==> src/rtl/manchester_tx_frame.sv <==
// Manchester frame transmitter: optional turn-on lead and preamble, then DATA_WIDTH
// Manchester-coded data bits, with back-to-back words over a valid/ready handshake.
module manchester_tx_frame #(
  parameter int          DATA_WIDTH      = 8,
  parameter int          HALF_BIT_CYCLES = 1,
  parameter int          PREAMBLE_BITS   = 0,
  parameter logic [15:0] PREAMBLE        = 16'h0000,
  parameter int          LEAD_CYCLES     = 1,
  parameter bit          LSB_FIRST       = 1'b0,
  parameter bit          IEEE_MODE       = 1'b0
) (
  input  logic                  clk2x,
  input  logic                  rst,
  input  logic                  din_valid,
  input  logic [DATA_WIDTH-1:0] din,
  output logic                  din_ready,
  output logic                  dout,
  output logic                  dout_on,
  output logic                  busy,
  output logic                  done
);

  // state  | meaning
  // S_IDLE | line released, waiting for a word
  // S_LEAD | dout_on high, dout low
  // S_PRE  | preamble bits
  // S_DATA | data bits; bit count == DATA_WIDTH is the end/handover slot
  typedef enum logic [1:0] {S_IDLE, S_LEAD, S_PRE, S_DATA} state_t;

  localparam int HW = $clog2(HALF_BIT_CYCLES) + 1;
  localparam int BW = $clog2(DATA_WIDTH + PREAMBLE_BITS) + 1;
  localparam int LW = $clog2(LEAD_CYCLES + 1) + 1;
  localparam logic [HW-1:0] H_LAST = HW'(HALF_BIT_CYCLES - 1);
  localparam logic [BW-1:0] P_LAST = BW'(PREAMBLE_BITS - 1);
  localparam logic [BW-1:0] D_LAST = BW'(DATA_WIDTH - 1);
  localparam logic [BW-1:0] D_END  = BW'(DATA_WIDTH);
  localparam logic [LW-1:0] L_LAST = LW'(LEAD_CYCLES - 1);
  localparam logic [15:0]   PRE_ALIGNED = PREAMBLE << (16 - PREAMBLE_BITS);

  state_t                r_state, w_state_nxt;
  logic [HW-1:0]         r_hcnt, w_hcnt_nxt, w_hcnt;
  logic [BW-1:0]         r_bcnt, w_bcnt_nxt, w_bcnt;
  logic [LW-1:0]         r_lcnt, w_lcnt_nxt;
  logic                  r_half, w_half_nxt, w_half;
  logic [DATA_WIDTH-1:0] r_shift, w_shift_nxt, w_word;
  logic                  r_ready, w_ready_nxt;
  logic                  r_dout, w_dout_nxt;
  logic                  r_on, w_on_nxt;
  logic                  r_busy, w_busy_nxt;
  logic                  r_done, w_done_nxt;
  logic                  w_accept, w_bypass, w_hdone, w_bdone, w_dbit, w_pbit;

  // Registers hold what the line shows now; the state holds the slot shown next edge.
  always_ff @(posedge clk2x or posedge rst) begin
    if (rst) begin
      r_state <= S_IDLE;
      r_hcnt  <= '0;
      r_bcnt  <= '0;
      r_lcnt  <= '0;
      r_half  <= 1'b0;
      r_shift <= '0;
      r_ready <= 1'b0;
      r_dout  <= 1'b0;
      r_on    <= 1'b0;
      r_busy  <= 1'b0;
      r_done  <= 1'b0;
    end else begin
      r_state <= w_state_nxt;
      r_hcnt  <= w_hcnt_nxt;
      r_bcnt  <= w_bcnt_nxt;
      r_lcnt  <= w_lcnt_nxt;
      r_half  <= w_half_nxt;
      r_shift <= w_shift_nxt;
      r_ready <= w_ready_nxt;
      r_dout  <= w_dout_nxt;
      r_on    <= w_on_nxt;
      r_busy  <= w_busy_nxt;
      r_done  <= w_done_nxt;
    end
  end

  // A word taken in the handover slot starts at bit 0, first half, straight from din.
  assign w_accept = din_valid & r_ready;
  assign w_bypass = (r_state == S_DATA) && (r_bcnt == D_END) && w_accept;
  assign w_word   = w_bypass ? din : r_shift;
  assign w_hcnt   = w_bypass ? '0 : r_hcnt;
  assign w_bcnt   = w_bypass ? '0 : r_bcnt;
  assign w_half   = w_bypass ? 1'b0 : r_half;
  assign w_dbit   = LSB_FIRST ? w_word[0] : w_word[DATA_WIDTH-1];
  assign w_pbit   = PRE_ALIGNED[4'(4'd15 - 4'(w_bcnt))];
  assign w_hdone  = (w_hcnt == H_LAST);
  assign w_bdone  = w_hdone & w_half;

  always_comb begin
    w_state_nxt = r_state;
    w_hcnt_nxt  = r_hcnt;
    w_bcnt_nxt  = r_bcnt;
    w_lcnt_nxt  = r_lcnt;
    w_half_nxt  = r_half;
    w_shift_nxt = r_shift;
    w_ready_nxt = r_ready;
    w_dout_nxt  = 1'b0;
    w_on_nxt    = 1'b0;
    w_busy_nxt  = r_busy;
    w_done_nxt  = 1'b0;
    case (r_state)
      S_IDLE: begin
        w_ready_nxt = 1'b1;
        w_busy_nxt  = 1'b0;
        if (w_accept) begin
          w_shift_nxt = din;
          w_ready_nxt = 1'b0;
          w_busy_nxt  = 1'b1;
          w_hcnt_nxt  = '0;
          w_bcnt_nxt  = '0;
          w_lcnt_nxt  = '0;
          w_half_nxt  = 1'b0;
          if (LEAD_CYCLES > 0)        w_state_nxt = S_LEAD;
          else if (PREAMBLE_BITS > 0) w_state_nxt = S_PRE;
          else                        w_state_nxt = S_DATA;
        end
      end
      S_LEAD: begin
        w_on_nxt   = 1'b1;
        w_lcnt_nxt = r_lcnt + LW'(1);
        if (r_lcnt == L_LAST) begin
          w_lcnt_nxt  = '0;
          w_state_nxt = (PREAMBLE_BITS > 0) ? S_PRE : S_DATA;
        end
      end
      S_PRE: begin
        w_on_nxt   = 1'b1;
        w_dout_nxt = w_pbit ^ w_half ^ IEEE_MODE;
        w_hcnt_nxt = w_hdone ? '0 : w_hcnt + HW'(1);
        w_half_nxt = w_hdone ? ~w_half : w_half;
        if (w_bdone) begin
          if (w_bcnt == P_LAST) begin
            w_bcnt_nxt  = '0;
            w_state_nxt = S_DATA;
          end else begin
            w_bcnt_nxt = w_bcnt + BW'(1);
          end
        end
      end
      S_DATA: begin
        if ((r_bcnt == D_END) && !w_accept) begin
          w_done_nxt  = 1'b1;
          w_busy_nxt  = 1'b0;
          w_ready_nxt = 1'b1;
          w_bcnt_nxt  = '0;
          w_state_nxt = S_IDLE;
        end else begin
          w_on_nxt   = 1'b1;
          w_dout_nxt = w_dbit ^ w_half ^ IEEE_MODE;
          w_hcnt_nxt = w_hdone ? '0 : w_hcnt + HW'(1);
          w_half_nxt = w_hdone ? ~w_half : w_half;
          w_bcnt_nxt = w_bcnt;
          if (w_bypass) begin
            w_ready_nxt = 1'b0;
            w_shift_nxt = din;
          end
          if (w_bdone) begin
            w_shift_nxt = LSB_FIRST ? (w_word >> 1) : (w_word << 1);
            w_bcnt_nxt  = w_bcnt + BW'(1);
            if (w_bcnt == D_LAST) w_ready_nxt = 1'b1;
          end
        end
      end
      default: w_state_nxt = S_IDLE;
    endcase
  end

  assign din_ready = r_ready;
  assign dout      = r_dout;
  assign dout_on   = r_on;
  assign busy      = r_busy;
  assign done      = r_done;

endmodule

==> config.mk <==
export PLATFORM = ihp-sg13g2
export DESIGN_NAME = manchester_tx_frame
export DESIGN_NICKNAME = d
export VERILOG_FILES = /design/src/rtl/manchester_tx_frame.sv
export SDC_FILE = /design/constraint.sdc
export NUM_CORES = 1
export LEC_CHECK = 0
export BUFFER_PORTS_ARGS = -buffer_cell sg13g2_buf_4
export CAP_MARGIN = 0
export CORE_MARGIN = 20
export CORE_UTILIZATION = 54
export CTS_BUF_LIST = sg13g2_buf_2
export DETAILED_ROUTE_END_ITERATION = 12
export PLACE_DENSITY = 0.79
export SYNTH_ARGS = -nofsm -noshare
export SYNTH_HDL_FRONTEND = slang
export SYNTH_SLANG_ARGS = --single-unit
==> constraint.sdc <==
create_clock -name clk2x -period 1 [get_ports clk2x]
set_input_delay 0.2 -clock clk2x [delete_from_list [all_inputs] [get_ports clk2x]]
set_output_delay 0.2 -clock clk2x [all_outputs]
set_load 0.05 [all_outputs]
-- After elaboration in Yosys (flattened, before gate mapping)
Memories as Yosys holds them, arrays and structs flattened.
Cells that the tools add are included.
- add/subtract/negate cells: 4
- $lt $le $gt $ge: 1
- equality and inequality tests: 12
- muxes and demuxes: 46
- bitwise logic cells: 6
- reductions and logical operators: 16
- operator list (cell ; number):
    8-bit two-way mux ; 4
    4-bit two-way mux ; 6
    1-bit two-way mux ; 19
    8-bit one-hot mux with 2 select lines ; 1
    2-bit two-way mux ; 7
    4-bit one-hot mux with 3 select lines ; 1
    2-bit inequality test, second input constant ; 5
    3-bit AND reduction ; 3
    4-bit equality test, second input constant ; 2
    1-bit one-hot mux with 2 select lines ; 4
    2-bit one-hot mux with 4 select lines ; 1
    1-bit one-hot mux with 3 select lines ; 2
    4-bit by 5-bit < comparator with 1-bit output, second input constant ; 1
    5-bit AND reduction ; 1
    4-bit by 1-bit adder with 4-bit output, second input constant ; 1
    2-bit equality test, second input constant ; 2
    4-bit by 3-bit equality test with 1-bit output, second input constant ; 1
    2-bit logical NOT ; 2
    2-bit one-hot mux with 2 select lines ; 1
    2-bit AND reduction ; 2
    2-bit nonzero test ; 2
    4-bit subtractor, first input constant ; 1
    1-bit logical AND ; 3
    3-bit nonzero test ; 1
    other kinds (9) ; 12
- register bits: 23
- bits in read-only memories: 16
- bits of input ports: 11
- word-level logic and storage cells: 97
- memories kept: 1
- memories (name ; depth ; width ; read ports ; clocked after memory_dff ; wr ports ; line ; source):
    (no name shown) ; 16 ; 1 ; 1 ; 0 ; 0 ; 90 ; assign w_pbit = PRE_ALIGNED[4'(4'd15 - 4'(w_bcnt))];

-- Depth between registers and ports, before layout
Gate-level depths: netlist of run 1.
- depth after elaboration: 9
- mapped depth: 8
- gate-level depth less buffers: 4

-- Least setup slack after synthesis of run 1
No wires, ideal clock.
- kind: reg2reg
- start point: register r_ready (netlist: din_ready)
- end point: register r_shift[1]
- data arrival time: 1.021 ns
- data required time: 0.871 ns
- setup slack: -0.150 ns
- cell stages (with the launch flop): 8
- buffers on the path: 3
- period minus slack after synthesis: 1.150 ns
- cell sequence: dfrbpq_1 -> and2_1 -> buf_1 -> nand3_1 -> buf_1 -> and3_1 -> buf_4 -> o21ai_1
- word-level cells in the longest chain between the ends: 8
- elaborated cells between the ends (all ways): 15
- those cells by class: eq/ne (2); mux (6); bitwise (3); reduce/logical (4)
- RTL lines (what ; line ; source):
    start: declaration ; 46 ; logic r_ready, w_ready_nxt;
    start signal: assignment ; 74 ; r_ready <= w_ready_nxt;
    1-bit AND (*) ; 83 ; assign w_accept = din_valid & r_ready;
    1-bit logical AND ; 84 ; assign w_bypass = (r_state == S_DATA) && (r_bcnt == D_END) && w_accept;
    1-bit two-way mux ; 86 ; assign w_hcnt = w_bypass ? '0 : r_hcnt;
    1-bit NOT ; 91 ; assign w_hdone = (w_hcnt == H_LAST);
    1-bit AND ; 92 ; assign w_bdone = w_hdone & w_half;
    8-bit two-way mux ; 162 ; if (w_bdone) begin
    8-bit two-way mux ; 146 ; if ((r_bcnt == D_END) && !w_accept) begin
    8-bit one-hot mux with 2 select lines ; 106 ; case (r_state)
    end signal: assignment ; 73 ; r_shift <= w_shift_nxt;
    end: declaration ; 45 ; logic [DATA_WIDTH-1:0] r_shift, w_shift_nxt, w_word;
Mark *: on every way between the ends. The rest lies on a longest branch, timed or not. The select of a mux whose other input is x is not followed.
A chain may end at the register's enable or synchronous reset.

-- Final worst setup path of run 1
- start point: register r_bcnt[3]
- end point: register r_dout (netlist: dout)
- word-level cells in the longest chain between the ends: 9
- elaborated cells between the ends (all ways): 14
- those cells by class: add/sub (1); eq/ne (1); mux (6); bitwise (2); reduce/logical (3); memory (1)
- RTL lines (what ; line ; source):
    start: declaration ; 42 ; logic [BW-1:0] r_bcnt, w_bcnt_nxt, w_bcnt;
    start signal: assignment ; 70 ; r_bcnt <= w_bcnt_nxt;
    4-bit equality test ; 84, 146 ;
    1-bit logical AND (2 in series) ; 84 ;
    4-bit two-way mux ; 87 ; assign w_bcnt = w_bypass ? '0 : r_bcnt;
    4-bit subtractor ; 90 ;
    memory read 16 x 1 bit ; -- ;
    1-bit two-way mux (implied by the code) ; 90 ;
    1-bit bitwise XOR ; 133 ; w_dout_nxt = w_pbit ^ w_half ^ IEEE_MODE;
    1-bit one-hot mux with 2 select lines (*) ; 106 ;
    via w_dout_nxt ; 47 ; logic r_dout, w_dout_nxt;
    end signal: assignment ; 75 ; r_dout <= w_dout_nxt;
    end: declaration ; 47 ;
The timed path passes the listed nets; every way through them passes the cells marked *. The select of a mux whose other input is x is not followed.

==> reports/metrics.yaml, run 1 <==
outcome:
  run_status: "finished, violations left"
  violations: "setup timing"
clock_network:
  cts_hold_buf: 0
  cts_sinks: 22
  clock_path_buffers: 2
  htree_levels: 2
  clkLatencyLatePin_ns: 0.21
  clk_pin_slew_ns: 0.07
  tritoncts: "built"
  cts_root_buffer: "buf_2"
  cts_buffers: 5
sta:
  drv_fanout: 0
  drv_slew: 0
  hold_violations: 0
  fin_crit_ns: 1.01
  fin_crit_sh: 1.01
  worstMarginPinSlew_ns: 0.234
  rsz0062_at_grt: "true"
  fin_worst_skew_ns: 0.0177
  fmax_ghz: 0.985
  setup_viol: 1
  slew_headroom: 0.907
  finalWorstSetupSlack_ns: -0.0148
route:
  first_iter_violations: 213
  finalWirelength_mm: 4.94
  vias: 1400
  dr.pass1.iters: 4
  wire_per_inst_um: 23.8
  viasPerCell: 6.73
  route.detailed.drc: 0
  detail-route-antenna-nets: 0
die:
  rows: 17
  die_area_sq_mm: 0.0117
  die_w_um: 108
  ios: 16
  tapCellCount: 0
  coreArea_sq_mm: 0.00435
  start_util: 0.573
  dieHeight_um: 108
cells_and_area:
  num_antenna_cells: 0
  layout.nets: 218
  stdcell_count: 208
  area_growth_pct: 19.3
  final_area_sq_mm: 0.00297
  utilization: 0.684
  drive_gt1_frac: 0.207
  nFillCells: 204
run:
  cap_violations: 0
worst_setup_path:
  crit_type: "flop to flop"
  cp_max_fo: 7
  setup.worst_path.start: "r_bcnt[3]"
  cp-end-kind: "flop"
  cp_data_arrival_time_ns: 1.06
  startpoint_type: "flop"
  rr_startpoint: "r_bcnt[3]"
  cp.required_ns: 1.05
  r2r_setup_slack_ns: -0.01
pwr:
  p_leak_uw: 0.107
  ir_drop_v: 0.0116
  finalPower_uw: 3820
  powerDensity_mw_per_mm2: 1280
grt:
  grt-ovfl-total: 0
  antenna_found_initial: 0
  grt_usage: 0.0608
  grt_pass1_wl_mm: 7.80
  grt_pass1_vias: 1315
  grt_max_degree: 9
placement:
  io_buffers: 15
  pre_cts_ws_ns: -0.0396
  dpl_cell_area_sq_mm: 0.00283
  hpwlAfterDp_mm: 3.66
  gp_congestion: 0.490
  placed_cells: 194
synthesis:
  avgSynthCellArea_sq_um: 15.4
  synth.mux.area_fraction: 0.0146
  synth-compound-area-share: 0.195
  synth_comb_area_leader: "simple AND/OR/NAND/NOR gates"
  synth.top_cell.area_share: 0.432
  synth-simple-area-share: 0.276
  synthCells: 162
  syn_area_sq_mm: 0.00249
  synth_xor_xnor_area_share: 0
  yosysWarningCount: 1
  syn_nets: 173
  synth_area_leader_cell: "dfrbpq_1"
  synth.distinct_cells: 26
  synth.top_cells.by_area: "dfrbpq_1 43%, o21ai_1 6.9%, and2_1 6.6%"
  yosysSeqAreaShare: 0.432
  synth.ff_latch_count: 22
worst_hold_path:
  holdCritStartpoint: "din[0]"
  hp-class: "input port to flop"
layer usage:
metal / track usage / wire length, um
Metal5: 0 / 0
Metal3: 0.0952 / 2070
Metal4: 0 / 284
Metal2: 0.155 / 2590
registers in the layout, indices dropped and copies added (netlist names), 2 cells and up:
name,flops
r_bcnt,4
r_lcnt,2
r_shift,8
r_state,2
cells in the final DEF (no fill, tap or decap), types with 8 or more instances in the layout:
cell and count:
buf_1 24, o21ai_1 19, dfrbpq_1 19, buf_4 18, and2_1 16, buf_2 14
a221oi_1 11, nor2_1 9, nand3_1 9, a21oi_1 9, inv_1 8, nand2_1 8
nand4_1 8
critical path: stages, from the launching register on:
cell	delay [ns]
dfrbpq_1	0.20
nor2b_2	0.17
and2_2	0.18
mux2_1	0.18
a221oi_1	0.14
cells by family (layout without fill, tap and decap cells):
group	after synthesis	count (layout)
and+or+nand+nor	72	72
AOI/OAI and AO/OA	45	45
buffers and inverters	21	67
muxes	2	2
DFF	22	22
layout make-up:
| class | instances | area, sq um | share of cell area |
|---|---|---|---|
| Clock buffer | 6 | 54.4 | 0.0183 |
| Sequential cell | 22 | 1080 | 0.364 |
| Clock inverter | 2 | 10.9 | 0.00366 |
| Multi-Input combinational cell | 119 | 1210 | 0.408 |
| Timing Repair Buffer | 53 | 579 | 0.195 |
| Inverter | 6 | 32.7 | 0.0110 |
per-stage QoR:
step | hold slack (ns) | TNS, ns
after global placement | 0.280 | -0.000675
after CTS | 0.161 | 0
after global routing | 0.155 | -0.188
final | 0.169 | -0.0148
after detailed placement | 0.284 | -0.232
after floorplan | 0.267 | -0.0343
synth_stat cells (all sizes together):
cell type  count
a21o           4
or3            1
nand3          9
inv            6
and2          18
nor2b          1
mux2           2
nand2          8
and4           2
nand3b         1
or2            2
nand2b         4
nor4           1
o21ai         19
a22oi          2
a221oi        11
nand4          8
buf           15
a21oi          9
and3           7
dfrbpq        22
nor2          10
power by group:
part / total (uW) / switching [uW] / internal (uW)
registers: 1810 / 156 / 1650
clock network: 325 / 200 / 125
logic: 1680 / 955 / 730
total: 3820 / 1310 / 2510
final timing paths:
kind,end,depth (start not counted)
setup / recovery,dout,4
hold / removal,r_shift[0],3
setup reg to reg,dout,4
hold reg to reg,r_shift[2],2
max in group asynchronous,r_shift[7],3
min in group asynchronous,r_state[1],2
repair_timing:
action | CTS | global route
gates resized for setup | 3 | 8
endpoints found under the setup margin | 6 | 18
gates cloned | 0 | 0
pin swaps | 1 | 13
endpoints found under the hold margin | 0 | 0
setup buffers | 2 | 4
No activity file was read; power rests on OpenSTA's default activity.
==> inputs of run 2 (changes only) <==
--- a/config.mk
+++ b/config.mk
@@ -12,6 +12,7 @@
 export CTS_BUF_LIST = sg13g2_buf_2
 export DETAILED_ROUTE_END_ITERATION = 12
 export PLACE_DENSITY = 0.79
+export RECOVER_POWER = 25
 export SYNTH_ARGS = -nofsm -noshare
 export SYNTH_HDL_FRONTEND = slang
 export SYNTH_SLANG_ARGS = --single-unit
==> run 2 against run 1 <==
  * The flow still finishes with violations (setup timing)
  * Non-clock buffer count unchanged
  * Flip-flop and latch count unchanged
  * Sequential power hardly changed
  * First-iteration DRC count shrank 8.0%
  * Routed wire length about the same
  * Clock skew hardly changed
  * Largest cell class unchanged
==> reports/metrics.yaml, run 2 (synthesized netlist as in run 1, its figures left out) <==
sta:
  slew_headroom: 0.903  # was 0.907
  fin_crit_ns: 1.01  # about the same
  fin_worst_skew_ns: 0.0179  # was 0.0177 ns
  setup_viol: 1  # unchanged
  rsz0062_at_grt: "true"  # unchanged
  hold_violations: 0  # unchanged
  drv_fanout: 0  # unchanged
  worstMarginPinSlew_ns: 0.243  # was 0.234 ns
  finalWorstSetupSlack_ns: -0.0103  # was -0.0148 ns
  drv_slew: 0  # unchanged
  fin_crit_sh: 1.01  # about the same
  fmax_ghz: 0.990  # was 0.985 GHz
worst_hold_path:
  whs_endpoint: "r_shift[0]"  # unchanged
  worstHoldPathCells: 3  # unchanged
  holdCritStartpoint: "din[0]"  # unchanged
  hp-class: "input port to flop"  # unchanged
clock_network:
  clk_pin_slew_ns: 0.07  # about the same
  clock_path_buffers: 2  # unchanged
  cts_root_buffer: "buf_2"  # unchanged
  cts_buffers: 5  # unchanged
  tritoncts: "built"  # unchanged
  cts_sinks: 22  # unchanged
  cts_hold_buf: 0  # unchanged
  clkLatencyLatePin_ns: 0.21  # about the same
  htree_levels: 2  # unchanged
pwr:
  ir_drop_v: 0.0116  # about the same
  finalPower_uw: 3810  # was 3820 uW
  p_leak_uw: 0.107  # about the same
  powerDensity_mw_per_mm2: 1300  # was 1280 mW/mm^2
grt:
  antenna_found_initial: 0  # unchanged
  use_metal3: 0.0952  # unchanged
  grt_max_degree: 9  # unchanged
  grt-ovfl-total: 0  # unchanged
  grt_pass1_wl_mm: 7.80  # unchanged
  globalRoute.busiestLayer: "Metal2"  # unchanged
  grt_pass1_vias: 1315  # unchanged
  grt_usage: 0.0608  # unchanged
  use_metal2: 0.155  # unchanged
  globalRoutemetal4Util: 0  # unchanged
route:
  first_iter_violations: 196  # was 213
  detail-route-antenna-nets: 0  # unchanged
  vias: 1397  # was 1,400
  viasPerCell: 6.72  # was 6.73
  wire_per_inst_um: 23.8  # about the same
  finalWirelength_mm: 4.94  # about the same
  dr.pass1.iters: 4  # unchanged
  route.detailed.drc: 0  # unchanged
cells_and_area:
  biggestRegsByFlops: "r_shift (8), r_bcnt (4)"  # unchanged
  top_register: "r_shift"  # unchanged
  layout.nets: 218  # unchanged
  mostFrequentLayoutCells: "26 x buf_1, 19 x o21ai_1, 19 x dfrbpq_1"  # was 24 x buf_1, 19 x o21ai_1, 19 x dfrbpq_1
  final_area_sq_mm: 0.00294  # was 0.00297 sq mm
  num_antenna_cells: 0  # unchanged
  nFillCells: 206  # was 204
  layout_commonest_cell: "buf_1"  # unchanged
  area_growth_pct: 18.0  # was 19.3%
  largest_reg_flops: 8  # unchanged
  drive_gt1_frac: 0.192  # was 0.207
die:
  tapCellCount: 0  # unchanged
  start_util: 0.573  # unchanged
  die_area_sq_mm: 0.0117  # unchanged
  dieHeight_um: 108  # unchanged
  coreArea_sq_mm: 0.00435  # unchanged
  die_w_um: 108  # unchanged
  rows: 17  # unchanged
  ios: 16  # unchanged
worst_setup_path:
  cp-end-kind: "flop"  # unchanged
  rr_worst_depth: 4  # unchanged
  cp_max_fo: 7  # unchanged
  startpoint_type: "flop"  # unchanged
  r2r_setup_slack_ns: -0.01  # about the same
  rr_startpoint: "r_bcnt[3]"  # unchanged
  cp_data_arrival_time_ns: 1.06  # about the same
  cp.required_ns: 1.05  # about the same
  crit_type: "flop to flop"  # unchanged
  timing.rr.end: "dout"  # unchanged
outcome:
  violations: "setup timing"  # unchanged
  run_status: "finished, violations left"  # unchanged
placement:
  dpl_cell_area_sq_mm: 0.00283  # unchanged
  gp_congestion: 0.490  # unchanged
  io_buffers: 15  # unchanged
  hpwlAfterDp_mm: 3.66  # unchanged
run:
  cap_violations: 0  # unchanged
## run 2: how the worst max path moves through the flow
stage | cells after the start | slack (ns) | endpoint | startpoint
finish | 4 | -0.01 | dout | r_bcnt[3]
global route | 4 | -0.05 | dout | r_bcnt[3]
CTS | 5 | 0.002 | r_shift[4] | r_state[1]
detailed placement | 6 | -0.04 | r_shift[1] | din_valid
global placement | 6 | -0.0007 | r_shift[7] | din_valid
floorplan | 7 | -0.006 | r_shift[1] | din_ready
## run 2: per-stage QoR
stage          hold WS [ns]  worst slack [ns]  setup TNS [ns]   util  instances
2_1_floorplan         0.267          -0.00572         -0.0343      -        162
4_1_cts               0.161           0.00161               0  0.670        204
3_3_place_gp          0.280         -0.000675       -0.000675  0.650        194
3_5_place_dp          0.284           -0.0396          -0.232  0.650        194
6_report              0.168           -0.0103         -0.0103  0.676        208
5_1_grt               0.155           -0.0485          -0.188  0.676        208
## run 2: final cells by class
type	instances	area, sq um	share of cell area
clock buffers	6	54.4	0.0185
clock inverters	2	10.9	0.00370
inverters	6	32.7	0.0111
multi-input cells	119	1210	0.413
flip-flops and latches	22	1080	0.368
repair buffers	53	546	0.186
## run 2: timing repair
item / CTS / global route
setup buffers: 2 / 4
gates resized for setup: 3 / 8
pin swaps: 1 / 13
setup endpoints to repair: 6 / 18
## run 2: report_power, final
part           internal [uW]  switching [uW]  total, uW
clock                    125             201        326
combinational            723             955       1680
sequential              1650             155       1800
total                   2500            1310       3810
## run 2: critical path: stages (launching register included)
cell      delay, ns
dfrbpq_1       0.20
nor2b_2        0.16
and2_2         0.18
mux2_1         0.18
a221oi_1       0.14
## run 2: metal layers
layer	routed length (um)	up-vias
Metal1	-	692
Metal2	2510	624
Metal3	2070	81
Metal4	369	0
Metal5	0	-
==> inputs of run 3 (changes only) <==
--- a/config.mk
+++ b/config.mk
@@ -5,10 +5,11 @@
 export SDC_FILE = /design/constraint.sdc
 export NUM_CORES = 1
 export LEC_CHECK = 0
+export ABC_AREA = 1
 export BUFFER_PORTS_ARGS = -buffer_cell sg13g2_buf_4
 export CAP_MARGIN = 0
 export CORE_MARGIN = 20
-export CORE_UTILIZATION = 54
+export CORE_UTILIZATION = 53
 export CTS_BUF_LIST = sg13g2_buf_2
 export DETAILED_ROUTE_END_ITERATION = 12
 export PLACE_DENSITY = 0.79
==> run 3 against run 2 <==
  * Largest power group is now combinational logic
  * The flow still finishes with violations (setup timing)
  * Non-clock buffer count increased by 15
  * Hold slack lost 0.0019 ns
  * Clock power shrank 2%
  * Synthesized cell count is 9.3% lower
  * Power rose by 18%
  * Routed wire length is 4.8% lower
  * Sequential power rose by 6%
  * First-iteration DRC count shrank 37%
  * Die area down 7.3%
  * Via count is 9.7% lower
  * Synthesized area decreased by 13%
  * Register-to-register slack got worse by 0.07 ns
==> reports/metrics.yaml, run 3 <==
sta:
  fmax_ghz: 0.925  # was 0.990 GHz
  slew_headroom: 0.928  # was 0.903
  drv_slew: 0  # unchanged
  worstMarginPinSlew_ns: 0.182  # was 0.243 ns
  fin_tns_setup_ns: -0.416  # was -0.0103 ns
  fin_worst_skew_ns: 0.0129  # was 0.0179 ns
  setup_viol: 10  # was 1
  fin_crit_sh: 1.08  # was 1.01
  hold_violations: 0  # unchanged
  rsz0062_at_grt: "true"  # unchanged
  fin_crit_ns: 1.08  # was 1.01 ns
  drv_fanout: 0  # unchanged
  finalWorstSetupSlack_ns: -0.0816  # was -0.0103 ns
pwr:
  clkPwrFrac: 0.072  # was 0.086
  combinationalPowerShare: 0.503  # was 0.441
  p_sw_frac: 0.362  # was 0.344
  powerDensity_mw_per_mm2: 1480  # was 1300 mW/mm^2
  p_leak_uw: 0.0766  # was 0.107 uW
  pwr-share-seq: 0.425  # was 0.474
  ir_drop_v: 0.0189  # was 0.0116 V
  p_switching_uw: 1620  # was 1310 uW
  internal_power_uw: 2860  # was 2500 uW
synthesis:
  syn_nets: 158  # was 173
  yosysSeqAreaShare: 0.498  # was 0.432
  avgSynthCellArea_sq_um: 14.7  # was 15.4 sq um
  synthCells: 147  # was 162
  synth.ff_latch_count: 22  # unchanged
  yosysMostFrequentCell: "nand2_1"  # was dfrbpq_1
  synth.top_cells.by_area: "dfrbpq_1 50%, nand2_1 8.7%, nor2_1 5.7%"  # was dfrbpq_1 43%, o21ai_1 6.9%, and2_1 6.6%
  synth.top_cell.area_share: 0.498  # was 0.432
  yosys-top-cells-count: "26 x nand2_1, 22 x dfrbpq_1, 17 x nor2_1"  # was 22 x dfrbpq_1, 19 x o21ai_1, 18 x and2_1
  synth.distinct_cells: 18  # was 26
  synth_area_leader_cell: "dfrbpq_1"  # unchanged
  yosysWarningCount: 1  # unchanged
  syn_area_sq_mm: 0.00216  # was 0.00249 sq mm
  ys.flop_type: "dfrbpq_1"  # unchanged
clock_network:
  htree_levels: 2  # unchanged
  cts_hold_buf: 0  # unchanged
  clock_path_buffers: 2  # unchanged
  cts_sinks: 22  # unchanged
  cts_buffers: 5  # unchanged
  clkLatencyLatePin_ns: 0.21  # about the same
  clk_pin_slew_ns: 0.08  # was 0.07 ns
  cts_root_buffer: "buf_2"  # unchanged
  tritoncts: "built"  # unchanged
placement:
  io_buffers: 15  # unchanged
  gp_congestion: 0.488  # was 0.490
  pre_cts_ws_ns: -0.0692  # was -0.0396 ns
  placed_cells: 192  # was 194
  dpl_cell_area_sq_mm: 0.00261  # was 0.00283 sq mm
  hpwlAfterDp_mm: 3.39  # was 3.66 mm
cells_and_area:
  nFillCells: 148  # was 206
  layout_commonest_cell: "buf_1"  # unchanged
  regArea_sq_mm: 0.00109  # was 0.00108 sq mm
  layout.nets: 232  # was 218
  area_growth_pct: 40.0  # was 18.0%
  mostFrequentLayoutCells: "38 x buf_1, 20 x nand2_1, 16 x nor2_2"  # was 26 x buf_1, 19 x o21ai_1, 19 x dfrbpq_1
  largest_reg_flops: 8  # unchanged
  drive_gt1_frac: 0.396  # was 0.192
  final_area_sq_mm: 0.00303  # was 0.00294 sq mm
  biggestRegsByFlops: "r_shift (8), r_bcnt (4)"  # unchanged
  stdcell_count: 222  # was 208
  multiInputGateArea_sq_mm: 0.00105  # was 0.00121 sq mm
  top_register: "r_shift"  # unchanged
  num_antenna_cells: 0  # unchanged
route:
  viasPerCell: 5.68  # was 6.72
  finalWirelength_mm: 4.71  # was 4.94 mm
  dr.pass1.iters: 4  # unchanged
  first_iter_violations: 123  # was 196
  wire_per_inst_um: 21.2  # was 23.8 um
  route.detailed.drc: 0  # unchanged
  vias: 1262  # was 1,397
  detail-route-antenna-nets: 0  # unchanged
die:
  start_util: 0.565  # was 0.573
  ios: 16  # unchanged
  dieHeight_um: 104  # was 108 um
  die_w_um: 104  # was 108 um
  tapCellCount: 0  # unchanged
  coreArea_sq_mm: 0.00383  # was 0.00435 sq mm
  die_area_sq_mm: 0.0108  # was 0.0117 sq mm
  rows: 16  # was 17
worst_setup_path:
  cp.required_ns: 1.10  # was 1.05 ns
  rr_startpoint: "r_bcnt[0]"  # was r_bcnt[3]
  cp_data_arrival_time_ns: 1.18  # was 1.06 ns
  cp_max_fo: 6  # was 7
  crit_type: "flop to flop"  # unchanged
  startpoint_type: "flop"  # unchanged
  cp-end-kind: "flop"  # unchanged
  setup.worst_path.start: "r_bcnt[0]"  # was r_bcnt[3]
grt:
  grt_pass1_wl_mm: 7.73  # was 7.80 mm
  grt-ovfl-total: 0  # unchanged
  grt_max_degree: 9  # unchanged
  antenna_found_initial: 0  # unchanged
  grt_usage: 0.0653  # was 0.0608
  grt_pass1_vias: 1266  # was 1,315
worst_hold_path:
  hp-class: "input port to flop"  # unchanged
  holdCritStartpoint: "din[0]"  # unchanged
outcome:
  run_status: "finished, violations left"  # unchanged
  violations: "setup timing"  # unchanged
run:
  cap_violations: 0  # unchanged
## run 3: routing by layer
layer / up-vias / global-route usage / wire [um]
Metal1: 647 / - / -
Metal2: 558 / 0.173 / 2490
Metal3: 57 / 0.0982 / 1930
Metal4: 0 / 0 / 286
Metal5: - / 0 / 0
## run 3: kinds of logic after synthesis
| family | count (synthesis) | share of synthesized area |
|---|---|---|
| AO/OA/AOI/OAI | 31 | 0.144 |
| buffers and inverters | 17 | 0.0545 |
| AND/OR/NAND/NOR | 77 | 0.303 |
| flip-flops | 22 | 0.498 |
## run 3: worst paths after layout
path | endpoint | slack (ns) | cells after the start
worst max-delay path | r_shift[6] | -0.08 | 9
worst min-delay path | r_shift[0] | 0.17 | 3
worst max register to register | r_shift[6] | -0.08 | 9
worst min register to register | busy | 0.30 | 2
max in group asynchronous | done | 0.30 | 3
min in group asynchronous | r_shift[3] | 0.46 | 2
## run 3: critical path, cell delays in order, from the launching register on
cell and delay, ns:
dfrbpq_2 0.21, inv_4 0.03, nand2_2 0.05, nor2_2 0.10
nand2_2 0.11, nand2_2 0.10, nor2_2 0.10, buf_2 0.10
a22oi_1 0.10, a21oi_2 0.08
## run 3: through the flow
stage | utilization | hold WS, ns | power [uW]
floorplan | - | 0.269 | 3020
global placement | 0.682 | 0.281 | 3490
detailed placement | 0.682 | 0.286 | 3580
finish | 0.791 | 0.166 | 4490
CTS | 0.758 | 0.155 | 4190
global route | 0.791 | 0.143 | 4780
## run 3: final cells by class
| cell class | instances | share of cell area |
|---|---|---|
| Timing Repair Buffer | 68 | 0.237 |
| Clock inverter | 2 | 0.00359 |
| Sequential cell | 22 | 0.360 |
| Multi-Input combinational cell | 108 | 0.348 |
| Clock buffer | 6 | 0.0180 |
| Inverter | 16 | 0.0341 |
## run 3: repair_timing
action,4_1_cts,5_1_grt
setup endpoints to repair,12,17
gates resized for setup,21,22
setup buffers,17,7
pin swaps,8,13
## run 3: power groups by stage
stage / registers (uW) / logic (uW) / clock network [uW]
6_report: 1910 / 2260 / 321
5_1_grt: 1930 / 2480 / 364
4_1_cts: 1890 / 1970 / 326
3_5_place_dp: 1910 / 1680 / 0
3_3_place_gp: 1880 / 1600 / 0
2_1_floorplan: 1980 / 1050 / 0
